This run uses the IHP SG13G2 PDK with a modified .lib file. The gates' delay, capacitance and power values were changed, so the results differ from those of the original IHP SG13G2. The other PDK files (.lef, .gds, wire RC) are unchanged.

===== config.mk =====
export PLATFORM = ihp-sg13g2
export DESIGN_NAME = key_decoder_db
export DESIGN_NICKNAME = d
export VERILOG_FILES = /design/src/rtl/decoder_pkg.sv /design/src/rtl/key_debounce.sv /design/src/rtl/key_decoder_db.sv
export SDC_FILE = /design/constraint.sdc
export NUM_CORES = 1
export LEC_CHECK = 0
export BUFFER_PORTS_ARGS = -buffer_cell sg13g2_buf_4
export CORE_MARGIN = 18
export CORE_UTILIZATION = 65
export CTS_CLUSTER_DIAMETER = 200
export CTS_CLUSTER_SIZE = 7
export DETAILED_ROUTE_END_ITERATION = 12
export GPL_ROUTABILITY_DRIVEN = 0
export GPL_TIMING_DRIVEN = 0
export LIB_FILES = /design/modified/sg13g2_stdcell_typ_1p20V_25C.lib
export PLACE_DENSITY = 0.85
export SYNTH_ARGS = -nofsm -noshare
export SYNTH_HDL_FRONTEND = slang
export SYNTH_SLANG_ARGS = --single-unit

===== constraint.sdc =====
create_clock -name sys_clk -period 6.3 [get_ports sys_clk]
set_input_delay 0.63 -clock sys_clk [delete_from_list [all_inputs] [get_ports sys_clk]]
set_output_delay 0.63 -clock sys_clk [all_outputs]
set_load 0.01 [all_outputs]

===== src/rtl/decoder_pkg.sv =====
// Shared constants and helpers for the debounced key-to-LED decoder.
//   MODE_DIRECT / MODE_TOGGLE : LED register behaviour selectors
//   DEB_CYC_50MHZ             : 20 ms debounce window at a 50 MHz board clock
//   onehot(sel)               : one-hot decode of a select value, MAX_LED_W bits wide
package decoder_pkg;

    localparam int unsigned MODE_DIRECT   = 0;
    localparam int unsigned MODE_TOGGLE   = 1;
    localparam int unsigned DEB_CYC_50MHZ = 1000000;
    localparam int unsigned MAX_SEL_W     = 4;
    localparam int unsigned MAX_LED_W     = 16;

    // Callers truncate the result to their own LED bank width.
    function automatic logic [MAX_LED_W-1:0] onehot(input logic [MAX_SEL_W-1:0] sel);
        onehot = MAX_LED_W'(1) << sel;
    endfunction

endpackage


===== src/rtl/key_debounce.sv =====
// Single-key synchroniser and debouncer.
//   sys_clk    : system clock
//   sys_rst    : asynchronous active-high reset (stable level returns to released)
//   key_raw    : raw key level, asynchronous to sys_clk
//   key_stable : debounced level, 1 = pressed regardless of KEY_POL
module key_debounce #(
    parameter int unsigned DEB_CYC = 4,
    parameter logic        KEY_POL = 1'b1
) (
    input  logic sys_clk,
    input  logic sys_rst,
    input  logic key_raw,
    output logic key_stable
);

    localparam int unsigned CNT_W = $clog2(DEB_CYC + 1);

    logic             key_norm_c;
    logic             sync1;
    logic             sync2;
    logic [CNT_W-1:0] cnt;

    assign key_norm_c = KEY_POL ? key_raw : ~key_raw;

    // Two-stage synchroniser.
    always_ff @(posedge sys_clk or posedge sys_rst) begin
        if (sys_rst) begin
            sync1 <= 1'b0;
            sync2 <= 1'b0;
        end else begin
            sync1 <= key_norm_c;
            sync2 <= sync1;
        end
    end

    // Accept a new level only after DEB_CYC consecutive mismatched cycles.
    always_ff @(posedge sys_clk or posedge sys_rst) begin
        if (sys_rst) begin
            cnt        <= '0;
            key_stable <= 1'b0;
        end else if (sync2 != key_stable) begin
            if (cnt == CNT_W'(DEB_CYC - 1)) begin
                key_stable <= sync2;
                cnt        <= '0;
            end else begin
                cnt <= cnt + CNT_W'(1);
            end
        end else begin
            cnt <= '0;
        end
    end

endmodule


===== src/rtl/key_decoder_db.sv =====
// Debounced key-to-LED decoder: an enable key plus SEL_W select keys drive a
// one-hot LED bank, either following the held keys (DIRECT) or flipping the
// selected LED on each press (TOGGLE).
//   sys_clk : system clock
//   sys_rst : asynchronous active-high reset
//   key_en  : raw enable key
//   key_sel : raw select keys
//   led     : registered LED bank, 1 = lit
//   key_evt : one-cycle pulse per accepted press of key_en
module key_decoder_db
    import decoder_pkg::*;
#(
    parameter int unsigned SEL_W   = 2,
    parameter int unsigned DEB_CYC = DEB_CYC_50MHZ,
    parameter int unsigned MODE    = MODE_DIRECT,
    parameter logic        KEY_POL = 1'b1
) (
    input  logic                  sys_clk,
    input  logic                  sys_rst,
    input  logic                  key_en,
    input  logic [SEL_W-1:0]      key_sel,
    output logic [(1<<SEL_W)-1:0] led,
    output logic                  key_evt
);

    localparam int unsigned LED_W = 1 << SEL_W;

    logic [SEL_W:0]   key_raw_c;
    logic [SEL_W:0]   key_stable;
    logic             stable_en;
    logic [SEL_W-1:0] stable_sel;
    logic             stable_en_d;
    logic             en_rise_c;

    assign key_raw_c  = {key_en, key_sel};
    assign stable_en  = key_stable[SEL_W];
    assign stable_sel = key_stable[SEL_W-1:0];

    // One debouncer per key; enable is the top bit.
    for (genvar i = 0; i <= SEL_W; i++) begin : g_deb
        key_debounce #(
            .DEB_CYC (DEB_CYC),
            .KEY_POL (KEY_POL)
        ) u_deb (
            .sys_clk    (sys_clk),
            .sys_rst    (sys_rst),
            .key_raw    (key_raw_c[i]),
            .key_stable (key_stable[i])
        );
    end

    assign en_rise_c = stable_en & ~stable_en_d;

    // Press detector: pulse only on the debounced 0->1 transition.
    always_ff @(posedge sys_clk or posedge sys_rst) begin
        if (sys_rst) begin
            stable_en_d <= 1'b0;
            key_evt     <= 1'b0;
        end else begin
            stable_en_d <= stable_en;
            key_evt     <= en_rise_c;
        end
    end

    if (MODE == MODE_TOGGLE) begin : g_toggle
        // Flip the LED picked by the select level that is stable at the press.
        always_ff @(posedge sys_clk or posedge sys_rst) begin
            if (sys_rst) begin
                led <= '0;
            end else if (en_rise_c) begin
                led[stable_sel] <= ~led[stable_sel];
            end
        end
    end else begin : g_direct
        logic [LED_W-1:0] led_dec_c;

        assign led_dec_c = LED_W'(onehot(MAX_SEL_W'(stable_sel)));

        // LED mirrors the debounced keys every cycle.
        always_ff @(posedge sys_clk or posedge sys_rst) begin
            if (sys_rst) begin
                led <= '0;
            end else begin
                led <= stable_en ? led_dec_c : '0;
            end
        end
    end

endmodule

===== ihp-sg13g2_excerpts/config.mk =====
# From ihp-sg13g2/config.mk (excerpt)
# A value set with ?= is a default, which the design's own settings replace.
export DONT_USE_CELLS += \
sg13g2_lgcp_1 \
sg13g2_sighold \
sg13g2_slgcp_1 \
sg13g2_dfrbp_2
export MIN_ROUTING_LAYER    ?= Metal2
export MAX_ROUTING_LAYER    ?= Metal5

===== ihp-sg13g2_excerpts/tech.lef =====
# From ihp-sg13g2/lef/sg13g2_tech.lef (excerpt)
LAYER Metal1
  TYPE ROUTING ;
  DIRECTION HORIZONTAL ;
  PITCH 0.42 ;
  WIDTH 0.16 ;
END Metal1
LAYER Metal2
  TYPE ROUTING ;
  DIRECTION VERTICAL ;
  PITCH 0.48 ;
  WIDTH 0.20 ;
END Metal2
LAYER Metal3
  TYPE ROUTING ;
  DIRECTION HORIZONTAL ;
  PITCH 0.42 ;
  WIDTH 0.20 ;
END Metal3
LAYER Metal4
  TYPE ROUTING ;
  DIRECTION VERTICAL ;
  PITCH 0.48 ;
  WIDTH 0.20 ;
END Metal4
LAYER Metal5
  TYPE ROUTING ;
  DIRECTION HORIZONTAL ;
  PITCH 0.42 ;
  WIDTH 0.20 ;
END Metal5
# From ihp-sg13g2/lef/sg13g2_stdcell.lef (excerpt)
SITE CoreSite
  CLASS CORE ;
  SIZE 0.48 BY 3.78 ;
END CoreSite

===== ihp-sg13g2_excerpts/setRC.tcl =====
# From ihp-sg13g2/setRC.tcl (excerpt)
# Resistance in kohm and capacitance in pF, per um of wire. Final timing uses extracted values instead.
set_layer_rc -layer Metal2 -resistance 2.53519E-03 -capacitance 1.69121E-04
set_layer_rc -layer Metal3 -resistance 1.54329E-03 -capacitance 1.82832E-04
set_layer_rc -layer Metal4 -resistance 6.31424E-04 -capacitance 1.66454E-04
set_layer_rc -layer Metal5 -resistance 6.84051E-04 -capacitance 8.57431E-05
set_wire_rc -signal -resistance 2.07259E-03 -capacitance 1.73072E-04
set_wire_rc -clock -resistance 2.48603E-03 -capacitance 1.44812E-04

===== ihp-sg13g2_excerpts/modified/cells.lib =====
/* modified .lib (not the original values) */
/* An excerpt, not the whole library; the values are the modified ones that the flow read. Cells:
   for some kinds of gate, the type with the most total area after synthesis. It also covers part of
   the worst setup path after synthesis. Delay tables are given for some arcs of that path, cut to
   the rows and columns near its slews and loads. Where several tables fit an arc's edges, the
   slowest sets its delay; tables that set no delay on this path are left out. Further tables are
   examples, with their first few index points only. Other cells, attributes and tables are omitted.
   */
/* /design/modified/sg13g2_stdcell_typ_1p20V_25C.lib (modified) */
library (sg13g2_stdcell_typ_1p20V_25C) {
  delay_model : table_lookup;
  capacitive_load_unit (1,pf);
  leakage_power_unit : "1pW";
  time_unit : "1ns";
  voltage_unit : "1V";
  nom_voltage : 1.2;
  power_lut_template (POWER_7x7ds1) {
    variable_1 : input_transition_time;
    variable_2 : total_output_net_capacitance;
  }
  lu_table_template (TIMING_DELAY_7x7ds1) {
    variable_1 : input_net_transition;
    variable_2 : total_output_net_capacitance;
  }
  power_lut_template (passive_POWER_7x1ds1) {
    variable_1 : input_transition_time;
  }
  cell (sg13g2_a21oi_1) {
    area : 9.072;
    cell_leakage_power : 103.029;
    pin (Y) {
      direction : "output";
      function : "!((A1*A2)+B1)";
    }
    pin (A1) {
      direction : "input";
      capacitance : 0.0039181;
    }
    pin (A2) {
      direction : "input";
      capacitance : 0.00396434;
    }
    pin (B1) {
      direction : "input";
      capacitance : 0.00374178;
    }
  }
  cell (sg13g2_a221oi_1) {
    area : 14.5152;
    pin (Y) {
      direction : "output";
      function : "!((A1*A2)+(B1*B2)+C1)";
      timing () {
        related_pin : "B1";
        timing_sense : negative_unate;
        timing_type : combinational;
        when : "(A1 * !A2 * B2 * !C1)";
        cell_fall (TIMING_DELAY_7x7ds1) {
          index_1 ("0.174, 0.3294");
          index_2 ("0.001, 0.0234, 0.039");
          values ( \
            "0.121637, 0.275275, 0.360567", \
            "0.156589, 0.349657, 0.4484" \
          );
        }
      }
    }
    pin (A1) {
      direction : "input";
      capacitance : 0.00385652;
    }
    pin (A2) {
      direction : "input";
      capacitance : 0.00390321;
    }
    pin (B1) {
      direction : "input";
      capacitance : 0.00380189;
    }
    pin (B2) {
      direction : "input";
      capacitance : 0.00392677;
    }
    pin (C1) {
      direction : "input";
      capacitance : 0.00371267;
    }
  }
  cell (sg13g2_and4_1) {
    area : 14.5152;
    cell_leakage_power : 113.932;
    pin (X) {
      direction : "output";
      function : "(A*B*C*D)";
      timing () {
        related_pin : "C";
        timing_sense : positive_unate;
        timing_type : combinational;
        cell_rise (TIMING_DELAY_7x7ds1) {
          index_1 ("0.0966, 0.174");
          index_2 ("0.001, 0.0234");
          values ( \
            "0.259096, 0.391033", \
            "0.293186, 0.426937" \
          );
        }
      }
    }
    pin (A) {
      direction : "input";
      capacitance : 0.00241717;
    }
    pin (B) {
      direction : "input";
      capacitance : 0.00254571;
    }
    pin (C) {
      direction : "input";
      capacitance : 0.00254101;
    }
    pin (D) {
      direction : "input";
      capacitance : 0.00254913;
    }
  }
  cell (sg13g2_buf_1) {
    area : 7.2576;
    cell_leakage_power : 75.0156;
    pin (X) {
      direction : "output";
      function : "A";
    }
    pin (A) {
      direction : "input";
      capacitance : 0.0024671;
    }
  }
  cell (sg13g2_buf_8) {
    area : 23.5872;
    pin (X) {
      direction : "output";
      function : "A";
      timing () {
        related_pin : "A";
        timing_sense : positive_unate;
        timing_type : combinational;
        cell_rise (TIMING_DELAY_7x7ds1) {
          index_1 ("0.0186, 0.0966, 0.174");
          index_2 ("0.001, 0.1872, 0.312");
          values ( \
            "0.0815708, 0.187918, 0.251964", \
            "0.136771, 0.244835, 0.308663", \
            "0.172683, 0.283614, 0.347305" \
          );
        }
      }
    }
    pin (A) {
      direction : "input";
      capacitance : 0.0093367;
    }
  }
  cell (sg13g2_dfrbpq_1) {
    area : 48.9888;
    cell_leakage_power : 290.994;
    pin (Q) {
      direction : "output";
      function : "IQ";
      timing () {
        related_pin : "CLK";
        timing_sense : non_unate;
        timing_type : rising_edge;
        cell_rise (TIMING_DELAY_7x7ds1) {
          index_1 ("0.0186, 0.0966");
          index_2 ("0.001, 0.0234");
          values ( \
            "0.189138, 0.268083", \
            "0.234598, 0.314239" \
          );
        }
      }
    }
    pin (CLK) {
      direction : "input";
      capacitance : 0.00293586;
      internal_power () {
        rise_power (passive_POWER_7x1ds1) {
          index_1 ("0.0186, 0.0966, 0.174");
          values ( \
            "0.00618621, 0.00596988, 0.00598466" \
          );
        }
      }
    }
    pin (D) {
      direction : "input";
      capacitance : 0.0015048;
    }
    pin (RESET_B) {
      direction : "input";
      capacitance : 0.00539186;
    }
    ff (IQ,IQN) {
      clear : "RESET_B'";
      clocked_on : "CLK";
      next_state : "D";
    }
  }
  cell (sg13g2_inv_1) {
    area : 5.4432;
    cell_leakage_power : 54.1828;
    pin (Y) {
      direction : "output";
      function : "!(A)";
      timing () {
        related_pin : "A";
        timing_sense : negative_unate;
        timing_type : combinational;
        cell_rise (TIMING_DELAY_7x7ds1) {
          index_1 ("0.0186, 0.0966");
          index_2 ("0.001, 0.0234, 0.039");
          values ( \
            "0.0277623, 0.114611, 0.172985", \
            "0.0537751, 0.171962, 0.232662" \
          );
        }
      }
    }
    pin (A) {
      direction : "input";
      capacitance : 0.00275275;
    }
  }
  cell (sg13g2_mux2_1) {
    area : 18.144;
    cell_leakage_power : 194.608;
    pin (X) {
      direction : "output";
      function : "(!S*A0)+(S*A1)";
      timing () {
        related_pin : "A0";
        timing_sense : positive_unate;
        timing_type : combinational;
        cell_rise (TIMING_DELAY_7x7ds1) {
          index_1 ("0.0186, 0.0966, 0.174");
          index_2 ("0.001, 0.0234, 0.039");
          values ( \
            "0.10809, 0.204709, 0.265441", \
            "0.156678, 0.253753, 0.314617", \
            "0.189742, 0.288039, 0.349098" \
          );
        }
      }
    }
    pin (A0) {
      direction : "input";
      capacitance : 0.00339227;
    }
    pin (A1) {
      direction : "input";
      capacitance : 0.00351922;
    }
    pin (S) {
      direction : "input";
      capacitance : 0.00616138;
    }
  }
  cell (sg13g2_nand3_1) {
    area : 9.072;
    cell_leakage_power : 76.7226;
    pin (Y) {
      direction : "output";
      function : "!(A*B*C)";
    }
    pin (A) {
      direction : "input";
      capacitance : 0.00403168;
    }
    pin (B) {
      direction : "input";
      capacitance : 0.00421329;
    }
    pin (C) {
      direction : "input";
      capacitance : 0.00417084;
    }
  }
  cell (sg13g2_nand4_1) {
    area : 10.8864;
    pin (Y) {
      direction : "output";
      function : "!(A*B*C*D)";
      timing () {
        related_pin : "A";
        timing_sense : negative_unate;
        timing_type : combinational;
        cell_fall (TIMING_DELAY_7x7ds1) {
          index_1 ("0.0186, 0.0966, 0.174");
          index_2 ("0.001, 0.0234, 0.039");
          values ( \
            "0.0828562, 0.342504, 0.520137", \
            "0.120762, 0.390776, 0.569074", \
            "0.147469, 0.43898, 0.6184" \
          );
        }
      }
    }
    pin (A) {
      direction : "input";
      capacitance : 0.00401944;
    }
    pin (B) {
      direction : "input";
      capacitance : 0.00421448;
    }
    pin (C) {
      direction : "input";
      capacitance : 0.0042407;
    }
    pin (D) {
      direction : "input";
      capacitance : 0.00419908;
    }
  }
  cell (sg13g2_nor2_1) {
    area : 7.2576;
    cell_leakage_power : 56.388;
    pin (Y) {
      direction : "output";
      function : "!(A+B)";
      timing () {
        related_pin : "A";
        timing_sense : negative_unate;
        timing_type : combinational;
        cell_rise (TIMING_DELAY_7x7ds1) {
          index_1 ("0.0186, 0.0966, 0.174");
          index_2 ("0.001, 0.0234");
          values ( \
            "0.0474011, 0.195396", \
            "0.07414, 0.230565", \
            "0.0886688, 0.261251" \
          );
        }
      }
      internal_power () {
        related_pin : "B";
        rise_power (POWER_7x7ds1) {
          index_1 ("0.0186, 0.0966");
          index_2 ("0.001, 0.0234");
          values ( \
            "0.00128822, 0.00152917", \
            "0.00124011, 0.00138309" \
          );
        }
      }
    }
    pin (A) {
      direction : "input";
      capacitance : 0.00331434;
    }
    pin (B) {
      direction : "input";
      capacitance : 0.00318178;
    }
  }
  cell (sg13g2_o21ai_1) {
    area : 9.072;
    cell_leakage_power : 72.1848;
    pin (Y) {
      direction : "output";
      function : "!((A1+A2)*B1)";
      timing () {
        related_pin : "A2";
        timing_sense : negative_unate;
        timing_type : combinational;
        cell_rise (TIMING_DELAY_7x7ds1) {
          index_1 ("0.174, 0.3294, 0.6408");
          index_2 ("0.001, 0.0234");
          values ( \
            "0.198632, 0.524835", \
            "0.253137, 0.64323", \
            "0.33358, 0.83226" \
          );
        }
      }
    }
    pin (A1) {
      direction : "input";
      capacitance : 0.00414701;
    }
    pin (A2) {
      direction : "input";
      capacitance : 0.00410894;
    }
    pin (B1) {
      direction : "input";
      capacitance : 0.00394784;
    }
  }
  cell (sg13g2_or3_1) {
    area : 12.7008;
    cell_leakage_power : 69.4961;
    pin (X) {
      direction : "output";
      function : "(A+B+C)";
      timing () {
        related_pin : "A";
        timing_sense : positive_unate;
        timing_type : combinational;
        cell_rise (TIMING_DELAY_7x7ds1) {
          index_1 ("0.0186, 0.0966, 0.174");
          index_2 ("0.001, 0.0234, 0.039");
          values ( \
            "0.0716576, 0.146739, 0.195257", \
            "0.117041, 0.192559, 0.241033", \
            "0.147895, 0.224626, 0.273058" \
          );
        }
      }
    }
    pin (A) {
      direction : "input";
      capacitance : 0.00352815;
    }
    pin (B) {
      direction : "input";
      capacitance : 0.00343758;
    }
    pin (C) {
      direction : "input";
      capacitance : 0.00326819;
    }
  }
  cell (sg13g2_xnor2_1) {
    area : 14.5152;
    cell_leakage_power : 192.819;
    pin (Y) {
      direction : "output";
      function : "!(A^B)";
      timing () {
        related_pin : "A";
        timing_sense : non_unate;
        timing_type : combinational;
        cell_rise (TIMING_DELAY_7x7ds1) {
          index_1 ("0.0186, 0.0966, 0.174");
          index_2 ("0.001, 0.0234, 0.039");
          values ( \
            "0.0930173, 0.31877, 0.472553", \
            "0.140114, 0.373777, 0.528183", \
            "0.169371, 0.421288, 0.577028" \
          );
        }
      }
      internal_power () {
        related_pin : "B";
        rise_power (POWER_7x7ds1) {
          index_1 ("0.0186, 0.0966, 0.174");
          index_2 ("0.001, 0.0234, 0.039");
          values ( \
            "0.00787511, 0.00784238, 0.00766372", \
            "0.0075413, 0.00769737, 0.00765944", \
            "0.00754682, 0.00771117, 0.00765673" \
          );
        }
      }
    }
    pin (A) {
      direction : "input";
      capacitance : 0.00545314;
    }
    pin (B) {
      direction : "input";
      capacitance : 0.00493566;
    }
  }
}

Results with the modified .lib:
# Use of the excerpt's cells after synthesis
# synth_cell_usage
cell_type	n	area_um2
dfrbpq_1	75	3674.2
nor2_1	40	290.3
xnor2_1	20	290.3
or3_1	16	203.2
o21ai_1	22	199.6
and4_1	12	174.2
nand3_1	18	163.3
nand4_1	14	152.4
a21oi_1	15	136.1
a221oi_1	8	116.1
buf_1	12	87.1
mux2_1	4	72.6
inv_1	12	65.3
buf_8	2	47.2
types not in the excerpt (12)	90	954.4
total	360	6626.2

# Worst setup path after synthesis, arc by arc
# OpenSTA, ideal clock, no wires.
# synth_path_start
path_kind	reg-to-reg
launch_clock_arrival_ns	0.0000
# synth_arcs
cell_type	pins	edges	input_transition_ns	fanout	output_load_pF	arc_delay_ns
dfrbpq_1	CLK to Q	rise to rise	0.0000	5	0.0198	0.2445
and4_1	C to X	rise to rise	0.1081	1	0.0095	0.3143
buf_8	A to X	rise to rise	0.1011	8	0.0332	0.1576
nand4_1	A to Y	rise to fall	0.0488	7	0.0260	0.3905
o21ai_1	A2 to Y	fall to rise	0.4556	1	0.0038	0.3398
a221oi_1	B1 to Y	rise to fall	0.2531	1	0.0015	0.1434
# synth_path_end
t_arrival_ns	1.5900
required_ns	6.1161
slack_ns	4.5261

Results with the modified .lib:
==> results_dict.tcl <==
set metrics [dict create \
    ys_types 26 \
    final_hold_viol_count 0 \
    drv_fanout 1 \
    fin_util_pct 74.5 \
    post_cts_resized 0 \
    io_buffers 9 \
    clockRootBuffer "buf_4" \
    timing.slew.headroom_pct 73.4 \
    dp_cells 390 \
    fin_worst_skew_ns 0.00333 \
    yosysSeqAreaShare_pct 55.4 \
    crit_path_top_delay_cell "nand4_1" \
    grt_pass1_wl_um 17400 \
    synth_nets 365 \
    coreArea_um2 9860 \
    final-seq-area_um2 3670 \
    die_h_um 137 \
    synth_warnings 1 \
    ir_worst_vdd_mv 0.720 \
    fin_cells 412 \
    nWellTaps 0 \
    power_uw 689 \
    cts_buffers 17 \
    arrival_ns 2.87 \
    start_util_pct 67.2 \
    cts-htree-levels 4 \
    antenna_cells 0 \
    cpPeakStageDelay_ns 0.69 \
    leakage_nw 122 \
    antenna_found_initial 0 \
    maxSlewViolCount 0 \
    setup_total_negative_slack_ns 0 \
    clock_sinks 75 \
    worstSetupPathType "flop to flop" \
    cp-end-kind "flop" \
    cp_data_required_time_ns 6.66 \
    final_nets 414 \
    multi_input_area_um2 2720 \
    cts_buffer_depth 2 \
    drt_wl_total_um 10200 \
    power_density_nw_per_um2 93.8 \
    holdCritPathClass "input port to flop" \
    clk_latency_ns 0.53 \
    cp_cell_sequence "and4_1 > buf_8 > buf_1 > nand4_1 > o21ai_1 > a21oi_1" \
    fin_crit_ns 2.51 \
    max_freq_mhz 399 \
    worst_pin_slew_ns 0.667 \
    synth_top_cell_area_share_pct 55.4 \
    post-dp-hpwl_um 7430 \
    netlist_area_um2 6630 \
    track_usage_pct 8.01 \
    setup_viol 0 \
    drtPass1Iterations 4 \
    via_per_inst 6.82 \
    period_share_pct 39.8 \
    die-area_um2 18800 \
    synth_top_cell_by_area "dfrbpq_1" \
    crit_fanout 8 \
    cts_tree "built" \
    maxCapViolCount 0 \
    fp-row-count 26 \
    grt_max_degree 17 \
    syn_to_final_growth_pct 10.9 \
    fillCellCount 418 \
    grt_pass1_vias 2910 \
    synthFlopType "dfrbpq_1" \
    io_pins 10 \
    cts_setup_buffers 0 \
    overflow 0 \
    rsz0062_at_grt "no" \
    clkTransAtPathRegs_ns 0.06 \
    critPathLaunchType "flop" \
    ys_ff_latch 75 \
    postSynthCellCount 360 \
    failed_checks "fanout limit" \
    drtAntennaViolNets 0 \
    die_x_um 137 \
    status "complete, but fails checks" \
    vias 2811 \
    drc 0 \
    drive_above_1_share_pct 8.98 \
    first_iter_violations 238 \
    avgRoutedWirePerCell_um 24.7 \
    cts_hold_buf 0 \
    synth.avg_cell_area_um2 18.4 \
    synthTopCellsByArea "dfrbpq_1, nor2_1, xnor2_1" \
]
[state kept, by name, summed over array words and instances (netlist names)]
| register | flops |
|---|---|
| g_deb.u_deb.cnt | 60 |
| led | 4 |
| g_deb.u_deb.key_stable | 3 |
| g_deb.u_deb.sync1 | 3 |
| g_deb.u_deb.sync2 | 3 |
| key_evt | 1 |
| stable_en_d | 1 |
[routing by layer]
metal / share of wire, % / up-vias / wire length, µm / GRT usage, %
Metal1: - / 1439 / - / -
Metal2: 54 / 1297 / 5490 / 21.7
Metal3: 42 / 75 / 4290 / 11.5
Metal4: 4.1 / 0 / 413 / 0.0983
Metal5: 0 / - / 0 / 0
[logic make-up (layout without fill, tap and decap cells)]
group | Yosys count | after routing | synth area share [%]
DFF | 75 | 75 | 55.4
AOI/OAI and AO/OA | 45 | 45 | 6.82
xor gates and xnor gates | 37 | 37 | 8.11
and+or+nand+nor | 169 | 169 | 25.0
muxes | 4 | 4 | 1.10
buffers and inverters | 30 | 82 | 3.56
[Yosys cell counts (all sizes together), types with 10 or more instances]
cell type and n:
nand2 18, and3 10, xor2 17, dfrbpq 75, buf 18, or3 16, and4 12, a21oi 15
inv 12, nor2 40, xnor2 20, nor4 11, nor3 11, nand4 14, o21ai 22, nand3 18
[path summary, 6_finish.rpt]
path | from | endpoint | cells after the start | slack (ns)
max in group asynchronous | sys_rst | g_deb[2].u_deb.key_stable | 6 | 4.47
worst min-delay path | key_sel[1] | g_deb[1].u_deb.sync1 | 1 | 0.22
min in group asynchronous | sys_rst | g_deb[2].u_deb.cnt[14] | 4 | 0.88
worst min register to register | g_deb[2].u_deb.sync1 | g_deb[2].u_deb.sync2 | 0 | 0.24
worst max-delay path | g_deb[0].u_deb.cnt[0] | g_deb[0].u_deb.cnt[13] | 6 | 3.79
worst max register to register | g_deb[0].u_deb.cnt[0] | g_deb[0].u_deb.cnt[13] | 6 | 3.79
[cell type report]
type                    count  share of cell area [%]
flip-flops and latches     75                    50.0
multi-input cells         255                    37.0
clock buffers              22                    5.95
repair buffers             30                    3.85
plain buffers              18                    2.32
inverters                  12                   0.889
[power by group]
group / switching, mW / internal (mW) / total [mW]
combinational: 0.0133 / 0.00540 / 0.0188
sequential: 0.00422 / 0.361 / 0.365
clock: 0.126 / 0.179 / 0.305
total: 0.143 / 0.546 / 0.689
[critical path, delay by kind of cell, from the launching register on]
| family | cells | cell delay [ns] |
|---|---|---|
| simple gates | 2 | 1.01 |
| compound gates | 2 | 0.62 |
| buf+inv | 2 | 0.42 |
| flops | 1 | 0.29 |
[per-stage QoR]
stage	setup WS [ns]	cell area, µm²	hold slack, ns
6_report	3.79	7350	0.219
5_1_grt	3.63	7350	0.158
4_1_cts	3.85	7350	0.200
3_5_place_dp	3.87	6910	0.225
3_3_place_gp	2.85	6760	0.227
2_1_floorplan	3.50	6630	0.224
[cells in the final DEF (no fill, tap or decap), drive strengths merged]
cell	Yosys	routed
xnor2	20	20
nor2b	4	4
nand3	18	18
or2	1	1
nand2	18	18
and3	10	10
or4	2	2
nand3b	3	3
and4	12	12
xor2	17	17
or3	16	16
nor3	11	11
a221oi	8	8
dfrbpq	75	75
a21oi	15	15
nor4	11	11
and2	7	7
o21ai	22	22
nand4	14	14
buf	18	70
nand2b	2	2
mux2	4	4
nor2	40	40
inv	12	12
(Power assumes the default switching activity.)
